==> config.mk <==
export PLATFORM = ihp-sg13g2
export DESIGN_NAME = fifo_stream_drain
export DESIGN_NICKNAME = d
export VERILOG_FILES = /design/src/rtl/fifo_drain_pkg.sv /design/src/rtl/drain_skid_buf.sv /design/src/rtl/fifo_stream_drain.sv
export SDC_FILE = /design/constraint.sdc
export NUM_CORES = 1
export LEC_CHECK = 0
export ABC_AREA = 1
export BUFFER_PORTS_ARGS = -buffer_cell sg13g2_buf_2
export CORE_UTILIZATION = 51
export DETAILED_ROUTE_END_ITERATION = 8
export GPL_TIMING_DRIVEN = 0
export PLACE_DENSITY = 0.83
export SYNTH_ARGS = -nofsm -noshare
export SYNTH_HDL_FRONTEND = slang
export SYNTH_SLANG_ARGS = --single-unit
==> constraint.sdc <==
create_clock -name clk -period 1.7 [get_ports clk]
set_input_delay 0.34 -clock clk [delete_from_list [all_inputs] [get_ports clk]]
set_output_delay 0.34 -clock clk [all_outputs]
set_load 0.02 [all_outputs]
==> src/rtl/fifo_drain_pkg.sv <==
// Shared types and sizing helpers for the FIFO read-side drain stage.
package fifo_drain_pkg;

    typedef enum logic [1:0] {
        EMPTY = 2'd0,
        ONE   = 2'd1,
        TWO   = 2'd2
    } occ_state_e;

    localparam int BUF_DEPTH = 2;

    // Beat index width; a one-beat packet still needs a 1-bit counter.
    function automatic int beat_idx_width(input int pkt_len);
        return (pkt_len > 1) ? $clog2(pkt_len) : 1;
    endfunction

endpackage

==> src/rtl/drain_skid_buf.sv <==
// Two-entry in-order buffer absorbing the FIFO's registered read latency.
module drain_skid_buf
    import fifo_drain_pkg::*;
#(
    parameter int DATA_W = 128
) (
    input  logic              clk,
    input  logic              rst,
    input  logic              push,
    input  logic [DATA_W-1:0] push_data,
    input  logic              pop,
    output logic [DATA_W-1:0] head_data,
    output logic [1:0]        occ,
    output logic              valid
);

    occ_state_e        state_r;
    logic [DATA_W-1:0] head_r;
    logic [DATA_W-1:0] tail_r;

    // Occupancy FSM with head/tail data movement; simultaneous push and pop keeps order.
    always_ff @(posedge clk) begin
        if (rst) begin
            state_r <= EMPTY;
            head_r  <= '0;
            tail_r  <= '0;
        end else begin
            case (state_r)
                EMPTY: begin
                    if (push) begin
                        head_r  <= push_data;
                        state_r <= ONE;
                    end
                end
                ONE: begin
                    if (push && pop) begin
                        head_r <= push_data;
                    end else if (push) begin
                        tail_r  <= push_data;
                        state_r <= TWO;
                    end else if (pop) begin
                        state_r <= EMPTY;
                    end
                end
                TWO: begin
                    // A push without pop cannot happen here: the issue rule reserves a slot.
                    if (push && pop) begin
                        head_r <= tail_r;
                        tail_r <= push_data;
                    end else if (pop) begin
                        head_r  <= tail_r;
                        state_r <= ONE;
                    end
                end
                default: begin
                    state_r <= EMPTY;
                end
            endcase
        end
    end

    assign head_data = head_r;
    assign occ       = state_r;
    assign valid     = (state_r != EMPTY);

endmodule

==> src/rtl/fifo_stream_drain.sv <==
// Converts the FIFO enable/empty read port into a framed valid/ready stream.
module fifo_stream_drain
    import fifo_drain_pkg::*;
#(
    parameter int DATA_W  = 128,
    parameter int PKT_LEN = 16,
    parameter int CNT_W   = 16
) (
    input  logic              clk,
    input  logic              rst,
    input  logic              i_enable,
    output logic              o_fifo_rden,
    input  logic [DATA_W-1:0] i_fifo_rddata,
    input  logic              i_fifo_empty,
    output logic              o_valid,
    output logic [DATA_W-1:0] o_data,
    output logic              o_last,
    input  logic              i_ready,
    output logic              o_busy,
    output logic [CNT_W-1:0]  o_beat_total
);

    localparam int                IDX_W    = beat_idx_width(PKT_LEN);
    localparam logic [IDX_W-1:0]  LAST_IDX = IDX_W'(PKT_LEN - 1);

    logic             inflight_r;
    logic [IDX_W-1:0] beat_idx_r;
    logic [CNT_W-1:0] beat_total_r;
    logic             valid_s;
    logic             pop_s;
    logic [1:0]       occ_s;
    logic [2:0]       level_s;

    drain_skid_buf #(
        .DATA_W (DATA_W)
    ) u_buf (
        .clk       (clk),
        .rst       (rst),
        .push      (inflight_r),
        .push_data (i_fifo_rddata),
        .pop       (pop_s),
        .head_data (o_data),
        .occ       (occ_s),
        .valid     (valid_s)
    );

    assign pop_s   = valid_s && i_ready;
    // Slots committed after this cycle: buffered plus returning data, less the beat leaving now.
    assign level_s = {1'b0, occ_s} + {2'b00, inflight_r} - {2'b00, pop_s};

    assign o_fifo_rden = !rst && i_enable && !i_fifo_empty && (level_s < 3'(BUF_DEPTH));

    // Track whether an accepted read returns data next cycle.
    always_ff @(posedge clk) begin
        if (rst) begin
            inflight_r <= 1'b0;
        end else begin
            inflight_r <= o_fifo_rden && !i_fifo_empty;
        end
    end

    // Packet framing index and free-running accepted-beat total.
    always_ff @(posedge clk) begin
        if (rst) begin
            beat_idx_r   <= '0;
            beat_total_r <= '0;
        end else if (pop_s) begin
            beat_idx_r   <= (beat_idx_r == LAST_IDX) ? '0 : beat_idx_r + IDX_W'(1);
            beat_total_r <= beat_total_r + CNT_W'(1);
        end
    end

    assign o_valid      = valid_s;
    assign o_last       = valid_s && (beat_idx_r == LAST_IDX);
    assign o_busy       = valid_s || inflight_r;
    assign o_beat_total = beat_total_r;

endmodule

# == Yosys cells after proc, flatten, opt, wreduce, memory -nomap -nowiden ==
# Index checks and enable logic that the tools add are counted.
# totals
register_bits,279
input_bits,133
out_inout_bits,148
elab_cells,55
# op_classes
n_addsub,4
order_cmp,1
eq_ne,12
mux,15
reduce_logical,17
# op_table
operator,n
$mux 128,5
$pmux 128 s3,1
$pmux 128 s2,1
$add 16x1->16 const B,1
$mux 2,6
$ne 2x2->1 const B,5
$reduce_and 4->1,2
$logic_and 1x1->1,7
$pmux 2 s3,1
$reduce_and 5->1,1
$add 4x1->4 const B,1
$eq 4x4->1 const B,1
$mux 4,1
$ne 2x1->1 const B,2
$reduce_bool 2->1,2
$add 2x1->3,1
$lt 3x2->1 const B,1
$ne 3x2->1 const B,1
$ne 3x3->1 const B,1
$reduce_bool 3->1,1
$sub 3x1->3,1
$eq 2x1->1 const B,1
$eq 2x2->1 const B,1
$logic_not 1->1,2
2 further kinds,2

# == Logic depth before layout (Yosys ltp) ==
# Gate-level depths: netlist (run 1).
# depth
word_depth,6
depth_mapped,11
mapped_depth_nobuf,10

# == Hierarchy ==
# A second synthesis (run 1) with hierarchy kept.
# unflattened
cells_unflattened,1668
hier_area_um2,27471.8
# modules_own_cells
module,n_inst,cells_per_inst,area_per_inst_um2,seq_area_each_um2
drain_skid_buf,1,1554,25666.5,12639.1
fifo_stream_drain,1,114,1805.3,1028.8

# == Worst setup path after synthesis (run 1) ==
# No wires, ideal clock.
# synth_path
path_type,input-to-reg
startpoint,input i_ready
endpoint,"register beat_total_r[15], in the netlist o_beat_total[15]"
setup_time_ps,120
t_arrival_ps,1357
required_ps,1580
slack_ps,223
stages,9
n_path_buf,0
cell_sequence,inv_2 > nor2_2 > nand4_1 > nor3_2 > nand4_1 > nor3_2 > nand3_1 > nand2b_2 > nor2b_2
# synth_between
elab_chain_cells,1
# synth_rtl
item,line,text
"start, declared",fifo_stream_drain.sv:18,"input logic i_ready,"
$logic_and 1x1->1,fifo_stream_drain.sv:47,assign pop_s = valid_s && i_ready;
"end signal, assigned",fifo_stream_drain.sv:69,beat_total_r <= beat_total_r + CNT_W'(1);
"end, declared",fifo_stream_drain.sv:28,logic [CNT_W-1:0] beat_total_r;
# No other way between the ends.
# A chain may end at the register's enable or synchronous reset.

# == Worst setup path after layout (run 1) ==
# layout_path
startpoint,"register u_buf.state_r[0], in the netlist u_buf.occ[0]"
endpoint,"register beat_total_r[15], in the netlist o_beat_total[15]"
# layout_between
elab_chain_cells,2
# layout_rtl
item,line,text
"start, declared",drain_skid_buf.sv:17,occ_state_e state_r;
"start signal, assigned",drain_skid_buf.sv:24,state_r <= EMPTY;
"start signal, assigned",drain_skid_buf.sv:32,state_r <= ONE;
"start signal, assigned",drain_skid_buf.sv:40,state_r <= TWO;
$reduce_bool 2->1,drain_skid_buf.sv:64,assign valid = (state_r != EMPTY);
$logic_and 1x1->1,fifo_stream_drain.sv:47,
# No other way between the ends.

==> impl_metrics.env, run 1 <==
export IMPL_wl_metal2_mm=30.2
export IMPL_holdCritPathClass="in2reg"
export IMPL_synth_compound_area_frac=0.257
export IMPL_clkLatencyLatePin_ns=0.30
export IMPL_die_w_um=247
export IMPL_ys_warn_count=1
export IMPL_viasPerCell=5.74
export IMPL_critPathCapture="o_beat_total[15]$_SDFFE_PP0P_"
export IMPL_grt_pass1_wl_mm=87.5
export IMPL_htreeDepth=3
export IMPL_route_metal4_wl_mm=3.36
export IMPL_die_h_um=247
export IMPL_grt_pass1_vias=12200
export IMPL_synth_seq_cells=279
export IMPL_cts_tree="built"
export IMPL_antenna_cells=0
export IMPL_synthCells=1401
export IMPL_clk_pin_slew_ns=0.03
export IMPL_drtIter0Drc=1076
export IMPL_wl_per_cell_um=27.2
export IMPL_crit_type="reg2reg"
export IMPL_crit_required_ns=1.88
export IMPL_r2r_cells=10
export IMPL_cp_start_kind="register"
export IMPL_cp_end_kind="register"
export IMPL_drive_gt1_frac=0.177
export IMPL_grt_antenna_before_repair=0
export IMPL_finalCriticalPeriod_ns=1.62
export IMPL_timing_rr_end="o_beat_total[15]$_SDFFE_PP0P_"
export IMPL_layout_setup_ws_ns=0.0819
export IMPL_r2r_slack_ns=0.08
export IMPL_syn_area_um2=22900
export IMPL_core_rowCount=55
export IMPL_final_area_um2=30500
export IMPL_grt_usage=0.124
export IMPL_vdd_ir_drop_max_uv=9210
export IMPL_syn_avg_cell_area_um2=16.3
export IMPL_crit_arrival_ns=1.80
export IMPL_cap_violations=0
export IMPL_gp_congestion=0.538
export IMPL_synthXorXnorAreaFrac=0
export IMPL_post_place_ws_ns=-0.492
export IMPL_slew_headroom=0.907
export IMPL_nFillCells=2058
export IMPL_io_buffers=280
export IMPL_fp_dieArea_um2=60900
export IMPL_vias=12300
export IMPL_fmax_mhz=618
export IMPL_core_area_um2=43900
export IMPL_startpoint="u_buf.occ[0]$_SDFFE_PP0P_"
export IMPL_dp_hpwl_mm=46.5
export IMPL_ys_seq_area_frac=0.598
export IMPL_synth_simple_area_share=0.0708
export IMPL_min_from="i_fifo_empty"
export IMPL_worst_pin_slew_ns=0.232
export IMPL_yosysUniqueCellTypes=21
export IMPL_period_share=0.952
export IMPL_grt_max_degree=11
export IMPL_cts_root_buf="buf_8"
export IMPL_setup_viol_count_final=0
export IMPL_finalHoldViolCount=0
export IMPL_firstDrtPassIters=7
export IMPL_wl_metal3_mm=24.6
export IMPL_tap_cells=0
export IMPL_slew_violations=0
export IMPL_placed_cell_area_um2=28300
export IMPL_ioPinCount=281
export IMPL_status="finished clean"
export IMPL_p_leak_nw=1030
export IMPL_crit_fanout=6
export IMPL_drv_fanout=0
export IMPL_grt_overflow_total=0
export IMPL_synth_comb_area_leader="compound AO/OA/AOI/OAI gates"
export IMPL_power_density_nw_per_um2=579
export IMPL_cts_max_path_buffers=3
export IMPL_muxShareOfSynthArea=0
export IMPL_drc=0
export IMPL_cts_buffers=44
export IMPL_rr_startpoint="u_buf.occ[0]$_SDFFE_PP0P_"
export IMPL_initial_core_util=0.521
export IMPL_routed_wl_mm=58.2
export IMPL_syn_to_final_growth_pct=33.5
export IMPL_cts_sinks=279
export IMPL_clock_skew_ns=0.00728
export IMPL_synthFlopType="dfrbpq_1"
export IMPL_fin_nets=2269
export IMPL_final_antenna_net_count=0
## layout by cell type (no fill, tap or decap), types with 12 or more instances in the layout
cell,instances
nand2_1,12
buf_2,306
buf_1,210
tiehi,279
a21oi_1,387
o21ai_1,260
buf_16,40
nor2_1,151
dfrbpq_1,277
inv_1,149
nor3_1,17
## logic make-up after synthesis
group,after synthesis
AO/OA/AOI/OAI,648
buffers and inverters,266
flip-flops,279
other,1
AND/OR/NAND/NOR,207
## what timing repair did
| action | in CTS | in global routing |
|---|---|---|
| cloned | 0 | 0 |
| endpoints found under the setup margin | 229 | 236 |
| resized for setup | 19 | 35 |
| pin swaps | 1 | 7 |
| hold buffers | 0 | 0 |
| setup buffers | 1 | 16 |
## where the power goes
part	internal (mW)	switching [mW]	total, mW
sequential	9.68	0.204	9.89
combinational	0.719	1.33	2.05
clock	3.79	1.93	5.73
## layout make-up
cell class                 instances  area (um2)  share of cell area
sequential                       279       13700               0.448
multi-input combinational        855        7510               0.246
timing repair buffer             412        3630               0.119
clock buffer                      49        2030              0.0664
tie                              279        2020              0.0663
buffer                           115         842              0.0276
inverter                         150         820              0.0269
clock inverter                     1        5.44            0.000178
## worst max-delay path: stages (launching register included)
cell	delay (ns)
dfrbpq_2	0.21
nor2_2	0.06
nor2_2	0.11
nand4_1	0.22
nor3_2	0.18
nand4_1	0.12
buf_2	0.12
nor3_2	0.18
nand3_1	0.16
nand2b_2	0.05
nor2b_2	0.09
## per-layer routing
layer	global-route usage	vias up	part of all wire
Metal2	0.319	5630	0.52
Metal4	0.00493	0	0.058
Metal3	0.185	505	0.42
Metal5	0	-	0
Metal1	-	6151	-
## worst min-delay path by stage
stage | end | depth (start not counted)
6_report | inflight_r$_SDFF_PP0_ | 2
3_3_place_gp | beat_idx_r[3]$_SDFFE_PP0P_ | 1
4_1_cts | inflight_r$_SDFF_PP0_ | 2
3_5_place_dp | u_buf.tail_r[35]$_SDFFE_PP0P_ | 2
2_1_floorplan | beat_idx_r[3]$_SDFFE_PP0P_ | 1
5_1_grt | inflight_r$_SDFF_PP0_ | 2
## metrics by stage
stage	utilization	hold slack (ns)	instances	total power [mW]	TNS, ns
CTS	0.691	0.150	2124	17.6	0
detailed placement	0.644	0.283	2073	11.9	-74.45
global route	0.695	0.148	2140	18.2	-0.0845
global placement	0.625	0.277	1959	11.8	-20.24
floorplan	-	0.262	1679	10.9	0
finish	0.695	0.175	2140	17.7	0
## cell usage after synthesis (2+ instances only)
cell type | n | area [um2]
o21ai_1 | 260 | 2360
nor4_1 | 2 | 21.8
buf_1 | 115 | 835
nor3_2 | 2 | 32.7
nor2b_1 | 3 | 27.2
dfrbpq_1 | 279 | 13700
nand3_1 | 3 | 27.2
inv_1 | 149 | 811
nor2_1 | 152 | 1100
nand4_1 | 7 | 76.2
nor3_1 | 17 | 154
and2_1 | 3 | 27.2
a21oi_1 | 387 | 3510
nand2_1 | 14 | 102
nor2_2 | 2 | 21.8
## registers in the layout, indices dropped and copies added (netlist names)
name	count
o_beat_total	16
u_buf.head_data	128
inflight_r	1
beat_idx_r	4
u_buf.tail_r	128
u_buf.occ	2
Power figures use the tool's default switching activity.
==> run 2: changes to the inputs <==
--- a/config.mk
+++ b/config.mk
@@ -7,10 +7,10 @@
 export LEC_CHECK = 0
 export ABC_AREA = 1
 export BUFFER_PORTS_ARGS = -buffer_cell sg13g2_buf_2
-export CORE_UTILIZATION = 51
+export CORE_UTILIZATION = 50
 export DETAILED_ROUTE_END_ITERATION = 8
 export GPL_TIMING_DRIVEN = 0
-export PLACE_DENSITY = 0.83
+export PLACE_DENSITY = 0.81
 export SYNTH_ARGS = -nofsm -noshare
 export SYNTH_HDL_FRONTEND = slang
 export SYNTH_SLANG_ARGS = --single-unit
==> run 2 against run 1 <==
Hold slack worse by 0.0026 ns. Sequential power about the same. Wire length down 0.59%. Non-clock buffer count unchanged. Die area up 1.7%. Utilization down 2.0 points. Via count down 2.1%. Largest cell class unchanged.
==> impl_metrics.env, run 2 (synthesis gave the netlist of run 1 again) <==
export IMPL_status="finished clean"
export IMPL_cp_end_kind="register"
export IMPL_setup_viol_count_final=0
export IMPL_gp_congestion=0.528
export IMPL_die_w_um=249
export IMPL_fp_dieArea_um2=61900
export IMPL_vdd_ir_drop_max_uv=7180
export IMPL_worst_pin_slew_ns=0.235
export IMPL_nFillCells=2222
export IMPL_utilization=0.675
export IMPL_routed_wl_mm=57.9
export IMPL_ioPinCount=281
export IMPL_slew_violations=0
export IMPL_rsz0062_at_grt="yes"
export IMPL_syn_to_final_growth_pct=33.5
export IMPL_cpMaxStageDelayCell="buf_1"
export IMPL_clk_pin_slew_ns=0.03
export IMPL_cts_tree="built"
export IMPL_io_buffers=280
export IMPL_min_to="inflight_r$_SDFF_PP0_"
export IMPL_grt_antenna_before_repair=0
export IMPL_critical_path_top_delay_family="buffers and inverters"
export IMPL_slowest_delay_ns=0.22
export IMPL_drc=0
export IMPL_cts_root_buf="buf_8"
export IMPL_period_share=0.938
export IMPL_instances_no_fill=2140
export IMPL_power_density_nw_per_um2=579
export IMPL_firstDrtPassIters=5
export IMPL_vias=12000
export IMPL_whs_path_depth=2
export IMPL_wl_per_cell_um=27.0
export IMPL_rr_startpoint="u_buf.occ[1]$_SDFFE_PP0P_"
export IMPL_core_area_um2=45200
export IMPL_path_buf_inv=6
export IMPL_finalHoldViolCount=0
export IMPL_r2r_cells=9
export IMPL_tap_cells=0
export IMPL_wl_metal2_mm=30.6
export IMPL_wl_metal3_mm=24.3
export IMPL_layout_commonest_cell="a21oi_1"
export IMPL_antenna_cells=0
export IMPL_viasPerCell=5.62
export IMPL_clock_skew_ns=0.00677
export IMPL_grt_overflow_total=0
export IMPL_layout_setup_ws_ns=0.105
export IMPL_final_cell_mix="a21oi_1, buf_2, tiehi"
export IMPL_die_h_um=249
export IMPL_crit_path_frequent_cell="buf_1"
export IMPL_holdCritPathClass="in2reg"
export IMPL_cts_max_path_buffers=3
export IMPL_crit_chain="inv_1, nor2_2, inv_1, buf_1, buf_4, buf_1, buf_1, a21oi_1, a21oi_1"
export IMPL_crit_arrival_ns=1.77
export IMPL_drv_fanout=0
export IMPL_clkLatencyLatePin_ns=0.30
export IMPL_dp_hpwl_mm=46.4
export IMPL_cts_sinks=279
export IMPL_final_antenna_net_count=0
export IMPL_r2r_slack_ns=0.10
export IMPL_initial_core_util=0.506
export IMPL_startpoint="u_buf.occ[1]$_SDFFE_PP0P_"
export IMPL_slew_headroom=0.906
export IMPL_cap_violations=0
export IMPL_core_rowCount=56
export IMPL_dp_cells=2074
export IMPL_grt_pass1_wl_mm=86.0
export IMPL_cts_buffers=44
export IMPL_grt_max_degree=9
export IMPL_route_metal4_wl_mm=2.98
export IMPL_crit_required_ns=1.87
export IMPL_cp_start_kind="register"
export IMPL_fmax_mhz=627
export IMPL_post_place_ws_ns=-0.541
export IMPL_htreeDepth=3
export IMPL_grt_pass1_vias=11800
export IMPL_finalCriticalPeriod_ns=1.60
export IMPL_fin_nets=2269
export IMPL_timing_rr_end="u_buf.head_data[67]$_SDFFE_PP0P_"
export IMPL_drive_gt1_frac=0.180
export IMPL_grt_usage=0.120
export IMPL_min_from="i_fifo_empty"
export IMPL_drtIter0Drc=840
export IMPL_holdBufCountCts=0
export IMPL_crit_type="reg2reg"
export IMPL_crit_fanout=8
export IMPL_p_leak_nw=1100
==> run 2: where the power goes <==
part	internal [mW]	total (mW)	switching, mW
Clock	3.79	5.74	1.95
Sequential	9.68	9.88	0.200
Combinational	0.730	2.07	1.34
Total	14.2	17.7	3.49
==> run 2: worst max path at each step <==
stage	end	slack [ns]	cells past startpoint
6_report	u_buf.head_data[67]$_SDFFE_PP0P_	0.10	9
4_1_cts	u_buf.head_data[86]$_SDFFE_PP0P_	0.0001	11
3_5_place_dp	u_buf.head_data[36]$_SDFFE_PP0P_	-0.54	10
5_1_grt	o_beat_total[15]$_SDFFE_PP0P_	-0.05	10
3_3_place_gp	u_buf.head_data[32]$_SDFFE_PP0P_	-0.16	7
2_1_floorplan	o_beat_total[15]$_SDFFE_PP0P_	0.22	9
==> run 2: repair_timing <==
action / CTS / global route
setup endpoints to repair: 224 / 218
resized for setup: 21 / 39
setup buffers: 0 / 17
pin swaps: 0 / 9
==> run 2: metrics by stage <==
step	TNS [ns]	hold WS (ns)	instance area [um2]	total power [mW]
global placement	-14.70	0.278	27400	11.8
CTS	0	0.145	30400	17.7
global route	-0.154	0.135	30500	18.2
floorplan	0	0.262	24900	10.9
detailed placement	-85.63	0.283	28300	12.0
finish	0	0.173	30500	17.7
==> run 2: layout make-up <==
class / instances / area (um2) / share of cell area
inverters: 150 / 818 / 0.0268
tie cells: 279 / 2020 / 0.0663
plain buffers: 115 / 847 / 0.0277
clock inverters: 1 / 5.44 / 0.000178
repair buffers: 412 / 3640 / 0.119
clock buffers: 49 / 2030 / 0.0664
multi-input cells: 855 / 7510 / 0.246
flip-flops and latches: 279 / 13700 / 0.448
==> run 2: worst register-to-register path: cells and delay by family (launching register included) <==
family,cells,stage delay (ns)
compound gates,2,0.25
simple gates,1,0.07
buf+inv,6,0.95
flops,1,0.20
==> run 2: metal layers <==
layer,GRT usage,share of wire
Metal2,0.308,0.53
Metal3,0.182,0.42
Metal4,0.00372,0.052
Metal5,0,0
